--- config.mk ---
export PLATFORM = ihp-sg13g2
export DESIGN_NAME = microwire_ctrl
export DESIGN_NICKNAME = d
export VERILOG_FILES = /design/src/rtl/microwire_pkg.sv /design/src/rtl/microwire_sk_gen.sv /design/src/rtl/microwire_ctrl.sv
export SDC_FILE = /design/constraint.sdc
export NUM_CORES = 1
export LEC_CHECK = 0
export ABC_CLOCK_PERIOD_IN_PS = 1800
export BUFFER_PORTS_ARGS = -buffer_cell sg13g2_buf_2
export CORE_AREA = 18 18 148 151
export DETAILED_ROUTE_END_ITERATION = 7
export DIE_AREA = 0 0 166 169
export GPL_TIMING_DRIVEN = 0
export PLACE_DENSITY_LB_ADDON = 0.25
export SLEW_MARGIN = 5
export SYNTH_ARGS = -nofsm -noshare
export SYNTH_HDL_FRONTEND = slang
export SYNTH_SLANG_ARGS = --single-unit
--- constraint.sdc ---
create_clock -name clk -period 1.8 [get_ports clk]
set_clock_uncertainty 0.1 [all_clocks]
set_input_delay 0.36 -clock clk [delete_from_list [all_inputs] [get_ports clk]]
set_output_delay 0.36 -clock clk [all_outputs]
set_load 0.05 [all_outputs]
--- src/rtl/microwire_pkg.sv ---
// microwire_pkg: shared encodings for the Microwire EEPROM controller.
// Holds the host opcode enum, controller FSM state enum and on-wire opcode bits.
// No logic; imported by microwire_ctrl and microwire_sk_gen.
package microwire_pkg;

    // Host-side command opcodes; values 5..7 are illegal.
    typedef enum logic [2:0] {
        OP_READ  = 3'd0,
        OP_WRITE = 3'd1,
        OP_ERASE = 3'd2,
        OP_EWEN  = 3'd3,
        OP_EWDS  = 3'd4
    } op_e;

    typedef enum logic [2:0] {
        ST_IDLE,
        ST_SETUP,
        ST_SHIFT_OUT,
        ST_SHIFT_IN,
        ST_CS_GAP,
        ST_POLL,
        ST_RESP
    } state_e;

    // Two-bit opcode field sent on the wire after the start bit.
    localparam logic [1:0] SER_READ  = 2'b10;
    localparam logic [1:0] SER_WRITE = 2'b01;
    localparam logic [1:0] SER_ERASE = 2'b11;
    localparam logic [1:0] SER_EWX   = 2'b00;

    // EWEN/EWDS are told apart by the two address MSBs.
    localparam logic [1:0] EWEN_ADDR_HI = 2'b11;
    localparam logic [1:0] EWDS_ADDR_HI = 2'b00;

    function automatic logic op_legal(input logic [2:0] op);
        return op <= 3'd4;
    endfunction

endpackage

--- src/rtl/microwire_sk_gen.sv ---
// microwire_sk_gen: SK phase generator; each SK half-period lasts SK_DIV clk cycles.
// Latency: strobes are combinational from the phase counter, valid in the last cycle of a half-period.
// Backpressure: none; en low or clr high forces phase 0 (SK low) with the counter cleared.
// Ports: clk/rst_n; en, clr from the FSM; sk_lvl = current phase (1 = high half);
//        sk_rise = end of low half, sk_fall = end of high half.
module microwire_sk_gen
    import microwire_pkg::*;
#(
    parameter int SK_DIV = 4
) (
    input  logic clk,
    input  logic rst_n,
    input  logic en,
    input  logic clr,
    output logic sk_lvl,
    output logic sk_rise,
    output logic sk_fall
);
    localparam int DIV_W = (SK_DIV > 2) ? $clog2(SK_DIV) : 1;
    localparam logic [DIV_W-1:0] DIV_LAST = DIV_W'(SK_DIV - 1);

    logic [DIV_W-1:0] cnt_q, cnt_d;
    logic             phase_q, phase_d;
    logic             half_end;

    assign half_end = (cnt_q == DIV_LAST);

    always_comb begin
        cnt_d   = cnt_q;
        phase_d = phase_q;
        if (!en || clr) begin
            cnt_d   = '0;
            phase_d = 1'b0;
        end else if (half_end) begin
            cnt_d   = '0;
            phase_d = ~phase_q;
        end else begin
            cnt_d = cnt_q + DIV_W'(1);
        end
    end

    always_ff @(posedge clk or negedge rst_n) begin
        if (!rst_n) begin
            cnt_q   <= '0;
            phase_q <= 1'b0;
        end else begin
            cnt_q   <= cnt_d;
            phase_q <= phase_d;
        end
    end

    assign sk_lvl  = phase_q;
    assign sk_rise = en && half_end && !phase_q;
    assign sk_fall = en && half_end && phase_q;

endmodule

--- src/rtl/microwire_ctrl.sv ---
// microwire_ctrl: host command interface to a 93C46-style Microwire serial EEPROM.
// Latency: one command in flight; 3+ADDR_W (+DATA_W) SK periods of frame, plus read or ready-poll time.
// Backpressure: cmd_ready only in IDLE; rsp_valid is a one-cycle pulse the host must take.
// Ports: cmd_* host request (op/addr/wdata captured at acceptance); rsp_* completion
//        (rdata held until the next READ completes, err = illegal op or poll timeout);
//        ee_cs/ee_sk/ee_di/ee_do EEPROM pins.
module microwire_ctrl
    import microwire_pkg::*;
#(
    parameter int ADDR_W   = 6,
    parameter int DATA_W   = 16,
    parameter int SK_DIV   = 4,
    parameter int POLL_MAX = 4096
) (
    input  logic              clk,
    input  logic              rst_n,
    input  logic              cmd_valid,
    output logic              cmd_ready,
    input  logic [2:0]        cmd_op,
    input  logic [ADDR_W-1:0] cmd_addr,
    input  logic [DATA_W-1:0] cmd_wdata,
    output logic              rsp_valid,
    output logic [DATA_W-1:0] rsp_rdata,
    output logic              rsp_err,
    output logic              ee_cs,
    output logic              ee_sk,
    output logic              ee_di,
    input  logic              ee_do
);
    localparam int FRAME_W = 3 + ADDR_W + DATA_W;
    localparam int CNT_W   = $clog2(FRAME_W + 1);
    localparam int POLL_W  = $clog2(POLL_MAX + 1);

    localparam logic [CNT_W-1:0]  LEN_SHORT = CNT_W'(3 + ADDR_W);
    localparam logic [CNT_W-1:0]  LEN_WRITE = CNT_W'(FRAME_W);
    localparam logic [CNT_W-1:0]  RD_LAST   = CNT_W'(DATA_W - 1);
    localparam logic [POLL_W-1:0] POLL_LAST = POLL_W'(POLL_MAX - 1);

    state_e               state_q, state_d;
    op_e                  op_q, op_d;
    logic [FRAME_W-1:0]   frame_q, frame_d;
    logic [CNT_W-1:0]     bit_cnt_q, bit_cnt_d;
    logic [POLL_W-1:0]    poll_cnt_q, poll_cnt_d;
    logic                 di_q, di_d;
    logic                 err_q, err_d;
    logic [DATA_W-1:0]    rdata_q, rdata_d;

    logic                 sk_en, sk_clr, sk_lvl, sk_rise, sk_fall;
    logic [1:0]           ser_op;
    logic [ADDR_W-1:0]    ser_addr;
    logic [DATA_W-1:0]    ser_data;
    logic [FRAME_W-1:0]   frame_init;
    logic [CNT_W-1:0]     frame_len;

    // Outgoing frame, left-aligned so it always shifts out of the MSB.
    always_comb begin
        ser_op   = SER_EWX;
        ser_addr = cmd_addr;
        ser_data = '0;
        case (op_e'(cmd_op))
            OP_READ:  ser_op = SER_READ;
            OP_WRITE: begin
                ser_op   = SER_WRITE;
                ser_data = cmd_wdata;
            end
            OP_ERASE: ser_op = SER_ERASE;
            OP_EWEN: begin
                ser_addr                 = '0;
                ser_addr[ADDR_W-1 -: 2]  = EWEN_ADDR_HI;
            end
            OP_EWDS: begin
                ser_addr                 = '0;
                ser_addr[ADDR_W-1 -: 2]  = EWDS_ADDR_HI;
            end
            default: ;
        endcase
    end

    assign frame_init = {1'b1, ser_op, ser_addr, ser_data};
    assign frame_len  = (op_q == OP_WRITE) ? LEN_WRITE : LEN_SHORT;

    always_comb begin
        state_d    = state_q;
        op_d       = op_q;
        frame_d    = frame_q;
        bit_cnt_d  = bit_cnt_q;
        poll_cnt_d = poll_cnt_q;
        di_d       = di_q;
        err_d      = err_q;
        rdata_d    = rdata_q;
        case (state_q)
            ST_IDLE: begin
                if (cmd_valid) begin
                    bit_cnt_d  = '0;
                    poll_cnt_d = '0;
                    if (op_legal(cmd_op)) begin
                        op_d    = op_e'(cmd_op);
                        frame_d = frame_init;
                        err_d   = 1'b0;
                        state_d = ST_SETUP;
                    end else begin
                        err_d   = 1'b1;
                        state_d = ST_RESP;
                    end
                end
            end
            // CS high, SK low for one half-period; the start bit is presented here.
            ST_SETUP: begin
                if (sk_rise) begin
                    di_d      = frame_q[FRAME_W-1];
                    frame_d   = frame_q << 1;
                    bit_cnt_d = CNT_W'(1);
                    state_d   = ST_SHIFT_OUT;
                end
            end
            // Bits change only at the end of the high half (SK falling).
            ST_SHIFT_OUT: begin
                if (sk_fall) begin
                    if (bit_cnt_q == frame_len) begin
                        di_d      = 1'b0;
                        bit_cnt_d = '0;
                        case (op_q)
                            OP_READ:           state_d = ST_SHIFT_IN;
                            OP_WRITE, OP_ERASE: state_d = ST_CS_GAP;
                            default:           state_d = ST_RESP;
                        endcase
                    end else begin
                        di_d      = frame_q[FRAME_W-1];
                        frame_d   = frame_q << 1;
                        bit_cnt_d = bit_cnt_q + CNT_W'(1);
                    end
                end
            end
            // The frame register is idle now, so it doubles as the read shifter.
            ST_SHIFT_IN: begin
                if (sk_fall) begin
                    frame_d = {frame_q[FRAME_W-2:0], ee_do};
                    if (bit_cnt_q == RD_LAST) begin
                        rdata_d = {frame_q[DATA_W-2:0], ee_do};
                        state_d = ST_RESP;
                    end else begin
                        bit_cnt_d = bit_cnt_q + CNT_W'(1);
                    end
                end
            end
            ST_CS_GAP: begin
                if (sk_fall) begin
                    state_d = ST_POLL;
                end
            end
            // EEPROM drives DO high once its internal program/erase cycle is done.
            ST_POLL: begin
                if (sk_fall) begin
                    if (ee_do) begin
                        err_d   = 1'b0;
                        state_d = ST_RESP;
                    end else if (poll_cnt_q == POLL_LAST) begin
                        err_d   = 1'b1;
                        state_d = ST_RESP;
                    end else begin
                        poll_cnt_d = poll_cnt_q + POLL_W'(1);
                    end
                end
            end
            ST_RESP: state_d = ST_IDLE;
            default: state_d = ST_IDLE;
        endcase
    end

    always_ff @(posedge clk or negedge rst_n) begin
        if (!rst_n) begin
            state_q    <= ST_IDLE;
            op_q       <= OP_READ;
            frame_q    <= '0;
            bit_cnt_q  <= '0;
            poll_cnt_q <= '0;
            di_q       <= 1'b0;
            err_q      <= 1'b0;
            rdata_q    <= '0;
        end else begin
            state_q    <= state_d;
            op_q       <= op_d;
            frame_q    <= frame_d;
            bit_cnt_q  <= bit_cnt_d;
            poll_cnt_q <= poll_cnt_d;
            di_q       <= di_d;
            err_q      <= err_d;
            rdata_q    <= rdata_d;
        end
    end

    // Restarting the SK phase on every state change keeps SK low at each state entry.
    assign sk_en  = (state_q != ST_IDLE) && (state_q != ST_RESP);
    assign sk_clr = (state_d != state_q);

    microwire_sk_gen #(
        .SK_DIV (SK_DIV)
    ) u_sk_gen (
        .clk     (clk),
        .rst_n   (rst_n),
        .en      (sk_en),
        .clr     (sk_clr),
        .sk_lvl  (sk_lvl),
        .sk_rise (sk_rise),
        .sk_fall (sk_fall)
    );

    assign cmd_ready = (state_q == ST_IDLE);
    assign rsp_valid = (state_q == ST_RESP);
    assign rsp_rdata = rdata_q;
    assign rsp_err   = err_q;
    assign ee_cs     = (state_q == ST_SETUP) || (state_q == ST_SHIFT_OUT) ||
                       (state_q == ST_SHIFT_IN) || (state_q == ST_POLL);
    // SK only toggles while bits are moving; SETUP, CS_GAP and POLL keep it low.
    assign ee_sk     = sk_lvl && ((state_q == ST_SHIFT_OUT) || (state_q == ST_SHIFT_IN));
    assign ee_di     = di_q;

endmodule

==> flow_summary.html, run 1 <==
<table>
<tr><th>Metric</th><th>Value</th></tr>
<tr><th colspan="2">Critical path</th></tr>
<tr><td>Critical Path Max Stage Delay</td><td>roughly 0.23 ns</td></tr>
<tr><td>Peak fanout along the critical path</td><td>8</td></tr>
<tr><td>Sequence of cells on the critical path</td><td>buf_4, buf_1, nor2b_2, and2_1, buf_2</td></tr>
<tr><td>Element type at the critical path start</td><td>register</td></tr>
<tr><td>Critical path class</td><td>register to output pin</td></tr>
<tr><td>Cell with the largest stage delay on the worst path</td><td>dfrbpq_1</td></tr>
<tr><td>Data required time at the worst endpoint</td><td>1.34 ns</td></tr>
<tr><td>Capturing element type of the critical path</td><td>output pin</td></tr>
<tr><td>CP arrival</td><td>around 1.2 ns</td></tr>
<tr><th colspan="2">STA</th></tr>
<tr><td>Setup TNS</td><td>0 ns</td></tr>
<tr><td>Max-fanout violation count</td><td>1</td></tr>
<tr><td>Ratio of final minimum period to clock period</td><td>between 90% and 100%</td></tr>
<tr><td>Worst slew pin tran</td><td>0.497 ns</td></tr>
<tr><td>Hold Worst Slack</td><td>about 0.15 ns</td></tr>
<tr><td>Max-slew violation total from the final report</td><td>0</td></tr>
<tr><td>Final setup fails</td><td>0</td></tr>
<tr><td>Setup slack after layout</td><td>about 0.11 ns</td></tr>
<tr><td>Shortest clock period the worst path allows after layout</td><td>about 1.7 ns</td></tr>
<tr><td>RSZ-0062 raised after global routing</td><td>no</td></tr>
<tr><td>Fmax achieved</td><td>~590 MHz</td></tr>
<tr><td>Number of failing hold endpoints at the final stage</td><td>0</td></tr>
<tr><td>Max-Slew Margin vs Limit</td><td>80.2%</td></tr>
<tr><th colspan="2">Status</th></tr>
<tr><td>Result of the run</td><td>complete, but fails checks</td></tr>
<tr><td>Violations in the final reports</td><td>fanout limit</td></tr>
<tr><th colspan="2">Clock tree</th></tr>
<tr><td>Number of levels in the clock H-tree</td><td>4</td></tr>
<tr><td>TritonCTS clock tree</td><td>built</td></tr>
<tr><td>Root Buffer</td><td>buf_4</td></tr>
<tr><td>Clock sink count</td><td>70</td></tr>
<tr><td>Clock insertion delay at the later pin of the skew report</td><td>around 0.33 ns</td></tr>
<tr><td>Number of buffers on the longest clock path</td><td>2</td></tr>
<tr><td>Total clock buffers created by CTS</td><td>17</td></tr>
<tr><td>Clk slew on worst S/H paths</td><td>~0.030 ns</td></tr>
<tr><th colspan="2">Placement</th></tr>
<tr><td>Number of cells in the design after placement</td><td>around 450</td></tr>
<tr><td>Number of port buffers</td><td>49</td></tr>
<tr><td>Routability Congestion</td><td>about 0.5</td></tr>
<tr><td>Post-DP HPWL</td><td>approximately 9400 um</td></tr>
<tr><td>Instance area at placement</td><td>~0.0074 sq mm</td></tr>
<tr><td>Post-place setup slack</td><td>-0.242 ns</td></tr>
<tr><th colspan="2">Power and ir drop</th></tr>
<tr><td>P per Cell Area</td><td>between 600 and 700 mW/mm^2</td></tr>
<tr><td>Clock power share</td><td>between 20% and 30%</td></tr>
<tr><td>Worst voltage drop across the vdd grid</td><td>4600 uV</td></tr>
<tr><td>Leakage</td><td>~600 nW</td></tr>
<tr><td>Proportion of total power due to net switching</td><td>roughly 22%</td></tr>
<tr><td>Internal cell power</td><td>3.85 mW</td></tr>
<tr><td>Logic pwr share</td><td>between 20% and 30%</td></tr>
<tr><td>Sequential group share of total power</td><td>between 50 and 60%</td></tr>
<tr><td>Net Switching</td><td>1.09 mW</td></tr>
<tr><td>Total power</td><td>between 4 and 5 mW</td></tr>
<tr><th colspan="2">Global routing</th></tr>
<tr><td>GR Overflow Total</td><td>0</td></tr>
<tr><td>Global-route wire length before repair</td><td>roughly 21000 um</td></tr>
<tr><td>Vias in the first global route</td><td>around 3300</td></tr>
<tr><td>Initial antenna violation count</td><td>0</td></tr>
<tr><td>GRT Overall Usage</td><td>under 10%</td></tr>
<tr><td>Largest net degree at the start of global routing</td><td>17</td></tr>
<tr><th colspan="2">Logic synthesis</th></tr>
<tr><td>Combinational family with the most area after synthesis</td><td>simple AND/OR/NAND/NOR gates</td></tr>
<tr><td>Number of warning messages in the yosys log</td><td>1</td></tr>
<tr><td>Share of the synthesized area in compound gates (AO/OA/AOI/OAI)</td><td>13.6%</td></tr>
<tr><td>Library cell with the highest instance count after synthesis</td><td>dfrbpq_1</td></tr>
<tr><td>Xor-xnor portion of the synthesized cell area</td><td>less than 1%</td></tr>
<tr><td>Distinct cell type count after synthesis</td><td>34</td></tr>
<tr><td>Synthesized area divided by synthesized cell count</td><td>around 18 sq um</td></tr>
<tr><td>Syn Inst Count</td><td>379</td></tr>
<tr><td>Top-area cell type share of the netlist area</td><td>between 50 and 60%</td></tr>
<tr><td>Share of synthesized area spent on multiplexers</td><td>between 10% and 20%</td></tr>
<tr><td>Post-synthesis share of cell area spent on and, or, nand and nor gates</td><td>18.9%</td></tr>
<tr><td>Most used DFF post-synth</td><td>dfrbpq_1</td></tr>
<tr><td>Post-synthesis net count</td><td>around 410</td></tr>
<tr><td>Cell area after technology mapping</td><td>about 0.0068 sq mm</td></tr>
<tr><td>Dominant cell type by area after synthesis</td><td>dfrbpq_1</td></tr>
<tr><td>Synthesized flop and latch total</td><td>70</td></tr>
<tr><td>Largest cells by area after synthesis</td><td>dfrbpq_1 (51%), mux2_1 (10%), a21o_1 (5.3%), o21ai_1 (5.1%), and2_1 (3.4%)</td></tr>
<tr><td>Sequential area share after synthesis</td><td>50.7%</td></tr>
<tr><td>Most frequent cells after synthesis</td><td>dfrbpq_1 (70), mux2_1 (38), o21ai_1 (38)</td></tr>
<tr><th colspan="2">Worst hold path</th></tr>
<tr><td>Worst min path class</td><td>input pin to register</td></tr>
<tr><th colspan="2">Drt</th></tr>
<tr><td>Detailed-routed wire length on Metal4</td><td>146 um</td></tr>
<tr><td>Remaining routing DRC violations</td><td>0</td></tr>
<tr><td>Initial DRC Count</td><td>168</td></tr>
<tr><td>Mean number of vias per cell</td><td>6.37</td></tr>
<tr><td>Antenna-violating nets left</td><td>0</td></tr>
<tr><td>Wire length on Metal3</td><td>6060 um</td></tr>
<tr><td>First-pass iteration count of the detailed router</td><td>4</td></tr>
<tr><td>Routed len/inst</td><td>26.0 um</td></tr>
<tr><td>Overall via count from detail_route</td><td>between 3000 and 4000</td></tr>
<tr><td>DRT Metal2 WL</td><td>approximately 6400 um</td></tr>
<tr><td>Total wirelength of the detailed-routed design</td><td>12600 um</td></tr>
<tr><th colspan="2">Floorplanning</th></tr>
<tr><td>Floorplan core area</td><td>0.0167 sq mm</td></tr>
<tr><td>Ports placed on the boundary</td><td>51</td></tr>
<tr><td>Number of core rows</td><td>34</td></tr>
<tr><td>Well Taps</td><td>0</td></tr>
<tr><td>Die Y-Extent</td><td>169 um</td></tr>
<tr><td>Die Outline Area</td><td>roughly 0.028 sq mm</td></tr>
<tr><td>Initial cell density of the core</td><td>approximately 40%</td></tr>
<tr><td>Die X</td><td>about 170 um</td></tr>
<tr><th colspan="2">Final layout</th></tr>
<tr><td>Final cell count without fillers</td><td>487</td></tr>
<tr><td>Share of cells above drive strength 1</td><td>roughly a fifth</td></tr>
<tr><td>Antenna cells</td><td>0</td></tr>
<tr><td>Final design utilization</td><td>47.7%</td></tr>
<tr><td>Layout-stage area growth over the synthesis result</td><td>17.4%</td></tr>
<tr><td>Summed area of non-filler cells in the final layout</td><td>between 0.007 and 0.008 sq mm</td></tr>
<tr><td>Net count of the finished layout</td><td>just over 500</td></tr>
<tr><th colspan="2">Run</th></tr>
<tr><td>Number of violations of the max-capacitance limit</td><td>0</td></tr>
</table>
-- power by group through the flow --
stage          registers, mW  logic (mW)  clock network, mW
2_1_floorplan           2.78       0.757                  0
3_3_place_gp            2.80       0.949                  0
3_5_place_dp            2.81       0.989                  0
4_1_cts                 2.79        1.00               1.15
5_1_grt                 2.82        1.11               1.23
6_report                2.78        1.02               1.13
-- registers in the layout, indices dropped and copies added, names as in the netlist --
signal and flops:
u_sk_gen.cnt_q 2, rsp_err 1, frame_q 25, bit_cnt_q 5, op_q 3, ee_di 1
rsp_rdata 16, state_q 3, poll_cnt_q 13, u_sk_gen.sk_lvl 1
-- final cells by class --
cell class / instances / area (sq um)
multi-input cells: 274 / 3080
inverters: 16 / 87.1
plain buffers: 19 / 196
fillers: 989 / 8710
repair buffers: 81 / 699
clock inverters: 10 / 54.4
flip-flops and latches: 70 / 3430
clock buffers: 17 / 392
-- worst max-delay path, delay by kind of cell, from the launching register on --
| kind | cells | cell delay (ns) |
|---|---|---|
| buf+inv | 3 | 0.43 |
| flops | 1 | 0.23 |
| simple gates | 2 | 0.24 |
-- path summary, 6_finish.rpt --
check | slack [ns] | to | from | cells after the start
worst max register to register | 0.14 | frame_q[4] | bit_cnt_q[0] | 10
min in group asynchronous | 0.27 | rsp_rdata[10] | rst_n | 2
worst min-delay path | 0.15 | op_q[2] | cmd_op[2] | 3
worst max-delay path | 0.11 | ee_sk | state_q[1] | 5
worst min register to register | 0.18 | poll_cnt_q[12] | poll_cnt_q[12] | 1
max in group asynchronous | 0.94 | state_q[1] | rst_n | 3
-- metal layers --
| layer | global-route usage, % | part of all wire (%) | vias to the layer above |
|---|---|---|---|
| Metal4 | 0 | 1.2 | 0 |
| Metal2 | 15.6 | 51 | 1451 |
| Metal5 | 0 | 0 | - |
| Metal1 | - | - | 1607 |
| Metal3 | 10.5 | 48 | 43 |
-- layout by cell type (no fill, tap or decap), types with 2 or more instances in the layout --
cell	n
a21o_1	28
a21oi_1	14
a221oi_1	2
a22oi_1	5
and2_1	25
and3_1	3
buf_1	35
buf_2	59
buf_4	5
buf_8	18
dfrbpq_1	70
inv_1	26
mux2_1	38
mux2_2	6
nand2_1	15
nand2b_1	7
nand3_1	11
nand3b_1	3
nand4_1	7
nor2_1	27
nor2b_1	6
nor3_1	15
nor4_1	5
nor4_2	3
o21ai_1	38
or2_1	3
or4_1	2
xnor2_1	3
-- cells by family after synthesis --
family / count (synthesis)
and+or+nand+nor: 139
DFF: 70
xor gates and xnor gates: 3
buffers and inverters: 35
AOI/OAI and AO/OA: 88
muxes: 44
-- repair_timing --
item | CTS | global route
resized for setup | 4 | 8
hold buffers | 0 | 0
pin swaps | 2 | 1
endpoints found under the setup margin | 29 | 32
setup buffers | 3 | 3
(Power assumes the default switching activity.)
==> run 2, diff against run 1 <==
--- a/config.mk
+++ b/config.mk
@@ -12,6 +12,7 @@
 export DIE_AREA = 0 0 166 169
 export GPL_TIMING_DRIVEN = 0
 export PLACE_DENSITY_LB_ADDON = 0.25
+export SETUP_SLACK_MARGIN = 0.5
 export SLEW_MARGIN = 5
 export SYNTH_ARGS = -nofsm -noshare
 export SYNTH_HDL_FRONTEND = slang
==> flow_summary.html, run 2 (synthesis gave the netlist of run 1 again) <==
<table>
<tr><th>Metric</th><th>Value</th></tr>
<tr><th colspan="2">STA</th></tr>
<tr><td>Shortest clock period the worst path allows after layout</td><td>1.48 ns (-0.205 ns)</td></tr>
<tr><td>Max-slew violation total from the final report</td><td>0 (unchanged)</td></tr>
<tr><td>Ratio of final minimum period to clock period</td><td>82.4% (-11 points)</td></tr>
<tr><td>Hold Worst Slack</td><td>0.146 ns (-0.00526 ns)</td></tr>
<tr><td>Fmax achieved</td><td>674 MHz (+14%)</td></tr>
<tr><td>Worst slew pin tran</td><td>0.291 ns (-0.206 ns)</td></tr>
<tr><td>Max-Slew Margin vs Limit</td><td>88.4% (+8.2 points)</td></tr>
<tr><td>Number of failing hold endpoints at the final stage</td><td>0 (unchanged)</td></tr>
<tr><td>RSZ-0062 raised after global routing</td><td>yes</td></tr>
<tr><td>Max-fanout violation count</td><td>1 (unchanged)</td></tr>
<tr><td>Final setup fails</td><td>0 (unchanged)</td></tr>
<tr><th colspan="2">Status</th></tr>
<tr><td>Violations in the final reports</td><td>fanout limit</td></tr>
<tr><td>Result of the run</td><td>complete, but fails checks</td></tr>
<tr><th colspan="2">Final layout</th></tr>
<tr><td>Final cell count without fillers</td><td>578 (+19%)</td></tr>
<tr><td>Flip-flop count of the largest register after layout</td><td>25 (unchanged)</td></tr>
<tr><td>Final design utilization</td><td>57.6% (+9.9 points)</td></tr>
<tr><td>Most frequent standard cell in the layout excluding fill and tap cells</td><td>buf_1</td></tr>
<tr><td>Summed area of non-filler cells in the final layout</td><td>0.00960 sq mm (+21%)</td></tr>
<tr><td>Top library cells by usage in the layout, fill and taps aside</td><td>buf_1 (93), buf_2 (59), dfrbpq_1 (52)</td></tr>
<tr><td>Share of cells above drive strength 1</td><td>30.1% (+10 points)</td></tr>
<tr><td>Sequential standard cell area</td><td>0.00346 sq mm (+0.95%)</td></tr>
<tr><td>Antenna cells</td><td>0 (unchanged)</td></tr>
<tr><td>Net count of the finished layout</td><td>599 (+18%)</td></tr>
<tr><td>Layout-stage area growth over the synthesis result</td><td>41.9%</td></tr>
<tr><td>Register name with the most flops</td><td>frame_q</td></tr>
<tr><td>Number of filler instances in the final layout</td><td>842 (-15%)</td></tr>
<tr><td>Multi-input gate area in the final layout</td><td>0.00322 sq mm (+4.5%)</td></tr>
<tr><th colspan="2">Clock tree</th></tr>
<tr><td>Clock sink count</td><td>70 (unchanged)</td></tr>
<tr><td>Number of levels in the clock H-tree</td><td>4 (unchanged)</td></tr>
<tr><td>Clock insertion delay at the later pin of the skew report</td><td>0.33 ns (about the same)</td></tr>
<tr><td>TritonCTS clock tree</td><td>built</td></tr>
<tr><td>Root Buffer</td><td>buf_4</td></tr>
<tr><td>Number of buffers on the longest clock path</td><td>2 (unchanged)</td></tr>
<tr><td>Total clock buffers created by CTS</td><td>17 (unchanged)</td></tr>
<tr><td>Clk slew on worst S/H paths</td><td>0.03 ns (about the same)</td></tr>
<tr><th colspan="2">Global routing</th></tr>
<tr><td>Largest net degree at the start of global routing</td><td>17 (unchanged)</td></tr>
<tr><td>GR Overflow Total</td><td>0 (unchanged)</td></tr>
<tr><td>Vias in the first global route</td><td>3584 (+8.7%)</td></tr>
<tr><td>Initial antenna violation count</td><td>0 (unchanged)</td></tr>
<tr><td>GRT Overall Usage</td><td>7.25% (+0.87 points)</td></tr>
<tr><td>Global-route wire length before repair</td><td>23000 um (+12%)</td></tr>
<tr><th colspan="2">Drt</th></tr>
<tr><td>Mean number of vias per cell</td><td>6.33 (-0.61%)</td></tr>
<tr><td>Initial DRC Count</td><td>248 (+48%)</td></tr>
<tr><td>Antenna-violating nets left</td><td>0 (unchanged)</td></tr>
<tr><td>Total wirelength of the detailed-routed design</td><td>15400 um (+22%)</td></tr>
<tr><td>First-pass iteration count of the detailed router</td><td>5 (+1)</td></tr>
<tr><td>Overall via count from detail_route</td><td>3658 (+18%)</td></tr>
<tr><td>Remaining routing DRC violations</td><td>0 (unchanged)</td></tr>
<tr><td>Routed len/inst</td><td>26.7 um (+2.6%)</td></tr>
<tr><th colspan="2">Floorplanning</th></tr>
<tr><td>Well Taps</td><td>0 (unchanged)</td></tr>
<tr><td>Die Outline Area</td><td>0.0281 sq mm (unchanged)</td></tr>
<tr><td>Initial cell density of the core</td><td>40.6% (unchanged)</td></tr>
<tr><td>Number of core rows</td><td>34 (unchanged)</td></tr>
<tr><td>Die X</td><td>166 um (unchanged)</td></tr>
<tr><td>Die Y-Extent</td><td>169 um (unchanged)</td></tr>
<tr><td>Ports placed on the boundary</td><td>51 (unchanged)</td></tr>
<tr><td>Floorplan core area</td><td>0.0167 sq mm (unchanged)</td></tr>
<tr><th colspan="2">Critical path</th></tr>
<tr><td>CP arrival</td><td>1.58 ns (+0.35 ns)</td></tr>
<tr><td>Capturing element type of the critical path</td><td>register</td></tr>
<tr><td>Data required time at the worst endpoint</td><td>1.90 ns (+0.56 ns)</td></tr>
<tr><td>Critical path class</td><td>register to register</td></tr>
<tr><td>Element type at the critical path start</td><td>register</td></tr>
<tr><td>Peak fanout along the critical path</td><td>2 (-6)</td></tr>
<tr><th colspan="2">Power and ir drop</th></tr>
<tr><td>Leakage</td><td>529 nW (-9.9%)</td></tr>
<tr><td>Worst voltage drop across the vdd grid</td><td>4200 uV (-8.8%)</td></tr>
<tr><td>P per Cell Area</td><td>564 mW/mm^2 (-9.3%)</td></tr>
<tr><th colspan="2">Run</th></tr>
<tr><td>Number of violations of the max-capacitance limit</td><td>0 (unchanged)</td></tr>
<tr><th colspan="2">Placement</th></tr>
<tr><td>Number of port buffers</td><td>49 (unchanged)</td></tr>
<tr><td>Instance area at placement</td><td>0.00752 sq mm (+1.6%)</td></tr>
<tr><td>Post-DP HPWL</td><td>9500 um (+1.0%)</td></tr>
<tr><td>Routability Congestion</td><td>0.491 (-3.2%)</td></tr>
<tr><td>Number of cells in the design after placement</td><td>454 (unchanged)</td></tr>
<tr><th colspan="2">Worst hold path</th></tr>
<tr><td>Worst min path class</td><td>input pin to register</td></tr>
</table>
## run 2: cell count changes in the layout (fill, tap and decap cells not counted), sizes merged
| cell | before | now |
|---|---|---|
| buf | 117 | 208 |
## run 2: through the flow
stage               setup slack [ns]  power (mW)  TNS, ns
floorplan                      0.446        3.62        0
global placement               0.137        3.83        0
detailed placement            -0.268        3.88    -2.10
CTS                            0.339        5.36        0
global route                   0.215        5.65        0
finish                         0.317        5.41        0
## run 2: critical path, stage by stage (launching register included)
cell	delay, ns
dfrbpq_1	0.19
buf_8	0.08
buf_16	0.06
nand4_1	0.17
nor2_2	0.09
buf_1	0.08
buf_1	0.07
buf_1	0.06
buf_1	0.07
buf_1	0.07
buf_1	0.06
buf_1	0.07
a22oi_1	0.08
o21ai_1	0.11
## run 2: metal layers
layer   routed length [um]  GRT usage (%)  up-vias  part of all wire, %
Metal1                   -              -     1794                    -
Metal2                7760           18.4     1682                   50
Metal3                6600           11.2      180                   43
Metal4                1040          0.444        2                  6.8
Metal5                   2              0        -                0.013
## run 2: layout make-up
class | instances | area share, %
clock buffer | 17 | 4.08
multi-input combinational | 274 | 33.6
inverter | 16 | 1.08
buffer | 19 | 4.23
clock inverter | 10 | 0.567
timing repair buffer | 172 | 20.4
sequential | 70 | 36.1
## run 2: what timing repair did
item | CTS | global route
hold buffers | 0 | 0
gates resized for setup | 97 | 39
pin swaps | 29 | 30
setup endpoints to repair | 70 | 68
setup buffers | 67 | 30
## run 2: report_power, final
group / internal [mW] / switching [mW]
Sequential: 2.61 / 0.176
Combinational: 0.897 / 0.596
Clock: 0.686 / 0.444
## run 2: worst paths after layout
path,start,end,slack [ns],depth (start not counted)
max,bit_cnt_q[0],state_q[2],0.32,13
min,cmd_op[0],op_q[0],0.15,3
max reg2reg,bit_cnt_q[0],state_q[2],0.32,13
min reg2reg,poll_cnt_q[12],poll_cnt_q[12],0.19,1
max in group asynchronous,rst_n,ee_di,0.91,3
min in group asynchronous,rst_n,rsp_rdata[14],0.30,2
==> run 3, diff against run 2 <==
--- a/config.mk
+++ b/config.mk
@@ -5,7 +5,7 @@
 export SDC_FILE = /design/constraint.sdc
 export NUM_CORES = 1
 export LEC_CHECK = 0
-export ABC_CLOCK_PERIOD_IN_PS = 1800
+export ABC_CLOCK_PERIOD_IN_PS = 1500
 export BUFFER_PORTS_ARGS = -buffer_cell sg13g2_buf_2
 export CORE_AREA = 18 18 148 151
 export DETAILED_ROUTE_END_ITERATION = 7
==> constraint.sdc (replaced) <==
create_clock -name clk -period 1.5 [get_ports clk]
set_clock_uncertainty 0.1 [all_clocks]
set_input_delay 0.3 -clock clk [delete_from_list [all_inputs] [get_ports clk]]
set_output_delay 0.3 -clock clk [all_outputs]
set_load 0.05 [all_outputs]
==> flow_summary.html, run 3 (synthesis gave the netlist of run 1 again) <==
<table>
<tr><th>Metric</th><th>Value</th></tr>
<tr><th colspan="2">Status</th></tr>
<tr><td>Result of the run</td><td>complete, but fails checks</td></tr>
<tr><td>Violations in the final reports</td><td>fanout limit</td></tr>
<tr><th colspan="2">Clock tree</th></tr>
<tr><td>Clk slew on worst S/H paths</td><td>0.04 ns (about the same)</td></tr>
<tr><td>Root Buffer</td><td>buf_4</td></tr>
<tr><td>Number of buffers on the longest clock path</td><td>2 (unchanged)</td></tr>
<tr><td>Clock insertion delay at the later pin of the skew report</td><td>0.33 ns (about the same)</td></tr>
<tr><td>TritonCTS clock tree</td><td>built</td></tr>
<tr><td>Number of levels in the clock H-tree</td><td>4 (unchanged)</td></tr>
<tr><td>Clock sink count</td><td>70 (unchanged)</td></tr>
<tr><td>Total clock buffers created by CTS</td><td>17 (unchanged)</td></tr>
<tr><th colspan="2">Placement</th></tr>
<tr><td>Routability Congestion</td><td>0.496 (+1.0%)</td></tr>
<tr><td>Post-DP HPWL</td><td>9790 um (+3.0%)</td></tr>
<tr><td>Number of port buffers</td><td>49 (unchanged)</td></tr>
<tr><td>Number of cells in the design after placement</td><td>456 (+0.44%)</td></tr>
<tr><td>Post-place setup slack</td><td>-0.615 ns (-0.346 ns)</td></tr>
<tr><th colspan="2">Floorplanning</th></tr>
<tr><td>Initial cell density of the core</td><td>40.6% (unchanged)</td></tr>
<tr><td>Die X</td><td>166 um (unchanged)</td></tr>
<tr><td>Die Outline Area</td><td>0.0281 sq mm (unchanged)</td></tr>
<tr><td>Well Taps</td><td>0 (unchanged)</td></tr>
<tr><td>Floorplan core area</td><td>0.0167 sq mm (unchanged)</td></tr>
<tr><td>Ports placed on the boundary</td><td>51 (unchanged)</td></tr>
<tr><td>Die Y-Extent</td><td>169 um (unchanged)</td></tr>
<tr><td>Number of core rows</td><td>34 (unchanged)</td></tr>
<tr><th colspan="2">Final layout</th></tr>
<tr><td>Register name with the most flops</td><td>frame_q</td></tr>
<tr><td>Net count of the finished layout</td><td>613 (+2.3%)</td></tr>
<tr><td>Top library cells by usage in the layout, fill and taps aside</td><td>buf_1 (84), buf_8 (69), buf_2 (46)</td></tr>
<tr><td>Layout-stage area growth over the synthesis result</td><td>55.8%</td></tr>
<tr><td>Final design utilization</td><td>63.3% (+5.7 points)</td></tr>
<tr><td>Flip-flop count of the largest register after layout</td><td>25 (unchanged)</td></tr>
<tr><td>Number of filler instances in the final layout</td><td>788 (-6.4%)</td></tr>
<tr><td>Antenna cells</td><td>0 (unchanged)</td></tr>
<tr><td>Final cell count without fillers</td><td>592 (+2.4%)</td></tr>
<tr><td>Share of cells above drive strength 1</td><td>38.0% (+7.9 points)</td></tr>
<tr><td>Most frequent standard cell in the layout excluding fill and tap cells</td><td>buf_1</td></tr>
<tr><th colspan="2">Critical path</th></tr>
<tr><td>Sequence of cells on the critical path</td><td>buf_8, buf_16, nand4_1, buf_2, nor2_2, nand2_2, nor3_2, buf_2, buf_8, mux2_2</td></tr>
<tr><td>Critical Path Max Stage Delay</td><td>0.19 ns (about the same)</td></tr>
<tr><td>Reg2Reg Setup Slack</td><td>0.06 ns (-0.26 ns)</td></tr>
<tr><td>Data required time at the worst endpoint</td><td>1.60 ns (-0.30 ns)</td></tr>
<tr><td>Cell type group with the largest total delay on the critical path</td><td>buffers and inverters</td></tr>
<tr><td>Cell with the largest stage delay on the worst path</td><td>dfrbpq_1</td></tr>
<tr><td>Peak fanout along the critical path</td><td>6 (+4)</td></tr>
<tr><td>Element type at the critical path start</td><td>register</td></tr>
<tr><td>Capturing element type of the critical path</td><td>register</td></tr>
<tr><td>Critical path class</td><td>register to register</td></tr>
<tr><td>Count of buffer and inverter cells on the critical path</td><td>5 (-4)</td></tr>
<tr><td>CP arrival</td><td>1.54 ns (-0.04 ns)</td></tr>
<tr><th colspan="2">STA</th></tr>
<tr><td>Number of failing hold endpoints at the final stage</td><td>0 (unchanged)</td></tr>
<tr><td>Shortest clock period the worst path allows after layout</td><td>1.44 ns (-0.0447 ns)</td></tr>
<tr><td>RSZ-0062 raised after global routing</td><td>yes</td></tr>
<tr><td>Hold Worst Slack</td><td>0.0861 ns (-0.0594 ns)</td></tr>
<tr><td>Max-fanout violation count</td><td>1 (unchanged)</td></tr>
<tr><td>Max-slew violation total from the final report</td><td>0 (unchanged)</td></tr>
<tr><td>Max-Slew Margin vs Limit</td><td>89.0% (+0.65 points)</td></tr>
<tr><td>Fmax achieved</td><td>695 MHz (+3.1%)</td></tr>
<tr><td>Worst slew pin tran</td><td>0.275 ns (-0.0163 ns)</td></tr>
<tr><td>Ratio of final minimum period to clock period</td><td>95.9% (+14 points)</td></tr>
<tr><td>Setup slack after layout</td><td>0.0612 ns (-0.255 ns)</td></tr>
<tr><td>Final setup fails</td><td>0 (unchanged)</td></tr>
<tr><th colspan="2">Global routing</th></tr>
<tr><td>GR Overflow Total</td><td>0 (unchanged)</td></tr>
<tr><td>GR Metal4 Demand/Resource</td><td>0.246% (-0.20 points)</td></tr>
<tr><td>Largest net degree at the start of global routing</td><td>17 (unchanged)</td></tr>
<tr><td>Initial antenna violation count</td><td>0 (unchanged)</td></tr>
<tr><td>Vias in the first global route</td><td>3636 (+1.5%)</td></tr>
<tr><td>Global route hottest layer</td><td>Metal2</td></tr>
<tr><td>GRT Overall Usage</td><td>7.58% (+0.33 points)</td></tr>
<tr><td>Global routing usage on Metal3</td><td>11.5% (+0.35 points)</td></tr>
<tr><td>Global-route wire length before repair</td><td>24500 um (+6.2%)</td></tr>
<tr><td>Grt Metal2 use</td><td>19.7% (+1.3 points)</td></tr>
<tr><th colspan="2">Drt</th></tr>
<tr><td>Antenna-violating nets left</td><td>0 (unchanged)</td></tr>
<tr><td>First-pass iteration count of the detailed router</td><td>5 (unchanged)</td></tr>
<tr><td>Remaining routing DRC violations</td><td>0 (unchanged)</td></tr>
<tr><td>Mean number of vias per cell</td><td>5.99 (-5.3%)</td></tr>
<tr><td>Overall via count from detail_route</td><td>3549 (-3.0%)</td></tr>
<tr><td>Routed len/inst</td><td>26.7 um (+0.25%)</td></tr>
<tr><td>Initial DRC Count</td><td>183 (-26%)</td></tr>
<tr><td>Total wirelength of the detailed-routed design</td><td>15800 um (+2.7%)</td></tr>
<tr><th colspan="2">Worst hold path</th></tr>
<tr><td>Worst min path class</td><td>input pin to register</td></tr>
<tr><th colspan="2">Power and ir drop</th></tr>
<tr><td>P per Cell Area</td><td>645 mW/mm^2 (+14%)</td></tr>
<tr><td>Worst voltage drop across the vdd grid</td><td>12800 uV (+200%)</td></tr>
<tr><td>Leakage</td><td>494 nW (-6.6%)</td></tr>
<tr><th colspan="2">Run</th></tr>
<tr><td>Number of violations of the max-capacitance limit</td><td>0 (unchanged)</td></tr>
</table>
==> run 3: metal layers <==
metal   share of wire, %  vias to the layer above  wire, um
Metal1                 -                     1818         -
Metal5              0.19                        -        30
Metal2                53                     1619      8370
Metal3                42                      108      6660
Metal4               4.8                        4       759
==> run 3: cell type report <==
class	instances	area (sq um)	area share (%)
clock inverter	10	54.4	0.516
inverter	16	107	1.02
multi-input combinational	274	3290	31.2
clock buffer	17	392	3.72
buffer	19	492	4.67
sequential	70	3480	33.0
timing repair buffer	186	2720	25.8
==> run 3: worst register-to-register path, stage delays in order (launching register included) <==
cell and delay [ns]:
dfrbpq_1 0.19, buf_8 0.08, buf_16 0.06, nand4_1 0.12, buf_2 0.12, nor2_2 0.06, nand2_2 0.06, nor3_2 0.15
buf_2 0.12, buf_8 0.08, mux2_2 0.18
==> run 3: final timing paths <==
kind / startpoint / to / cells past startpoint
min in group asynchronous: rst_n / rsp_rdata[2] / 2
max in group asynchronous: rst_n / frame_q[12] / 5
min reg2reg: poll_cnt_q[12] / poll_cnt_q[12] / 1
max reg2reg: bit_cnt_q[0] / rsp_rdata[12] / 10
max: bit_cnt_q[0] / rsp_rdata[12] / 10
min: cmd_op[0] / op_q[0] / 3
==> run 3: report_power, final <==
| part | total, mW | switching, mW | internal [mW] |
|---|---|---|---|
| Clock | 1.36 | 0.538 | 0.822 |
| Sequential | 3.36 | 0.217 | 3.14 |
| Combinational | 2.08 | 0.769 | 1.31 |
| Total | 6.80 | 1.52 | 5.27 |
==> run 3: metrics by stage <==
step	total power [mW]	setup TNS (ns)	cell area, sq um
detailed placement	4.65	-13.18	7660
finish	6.80	0	10500
global placement	4.59	-2.27	7450
floorplan	4.33	0	7010
global route	7.09	-0.0190	10500
CTS	6.57	0	10100
==> run 3: what timing repair did <==
item,4_1_cts,5_1_grt
hold endpoints to repair,0,0
resized for setup,184,33
pin swaps,54,37
setup endpoints to repair,98,99
hold buffers,0,0
setup buffers,83,26
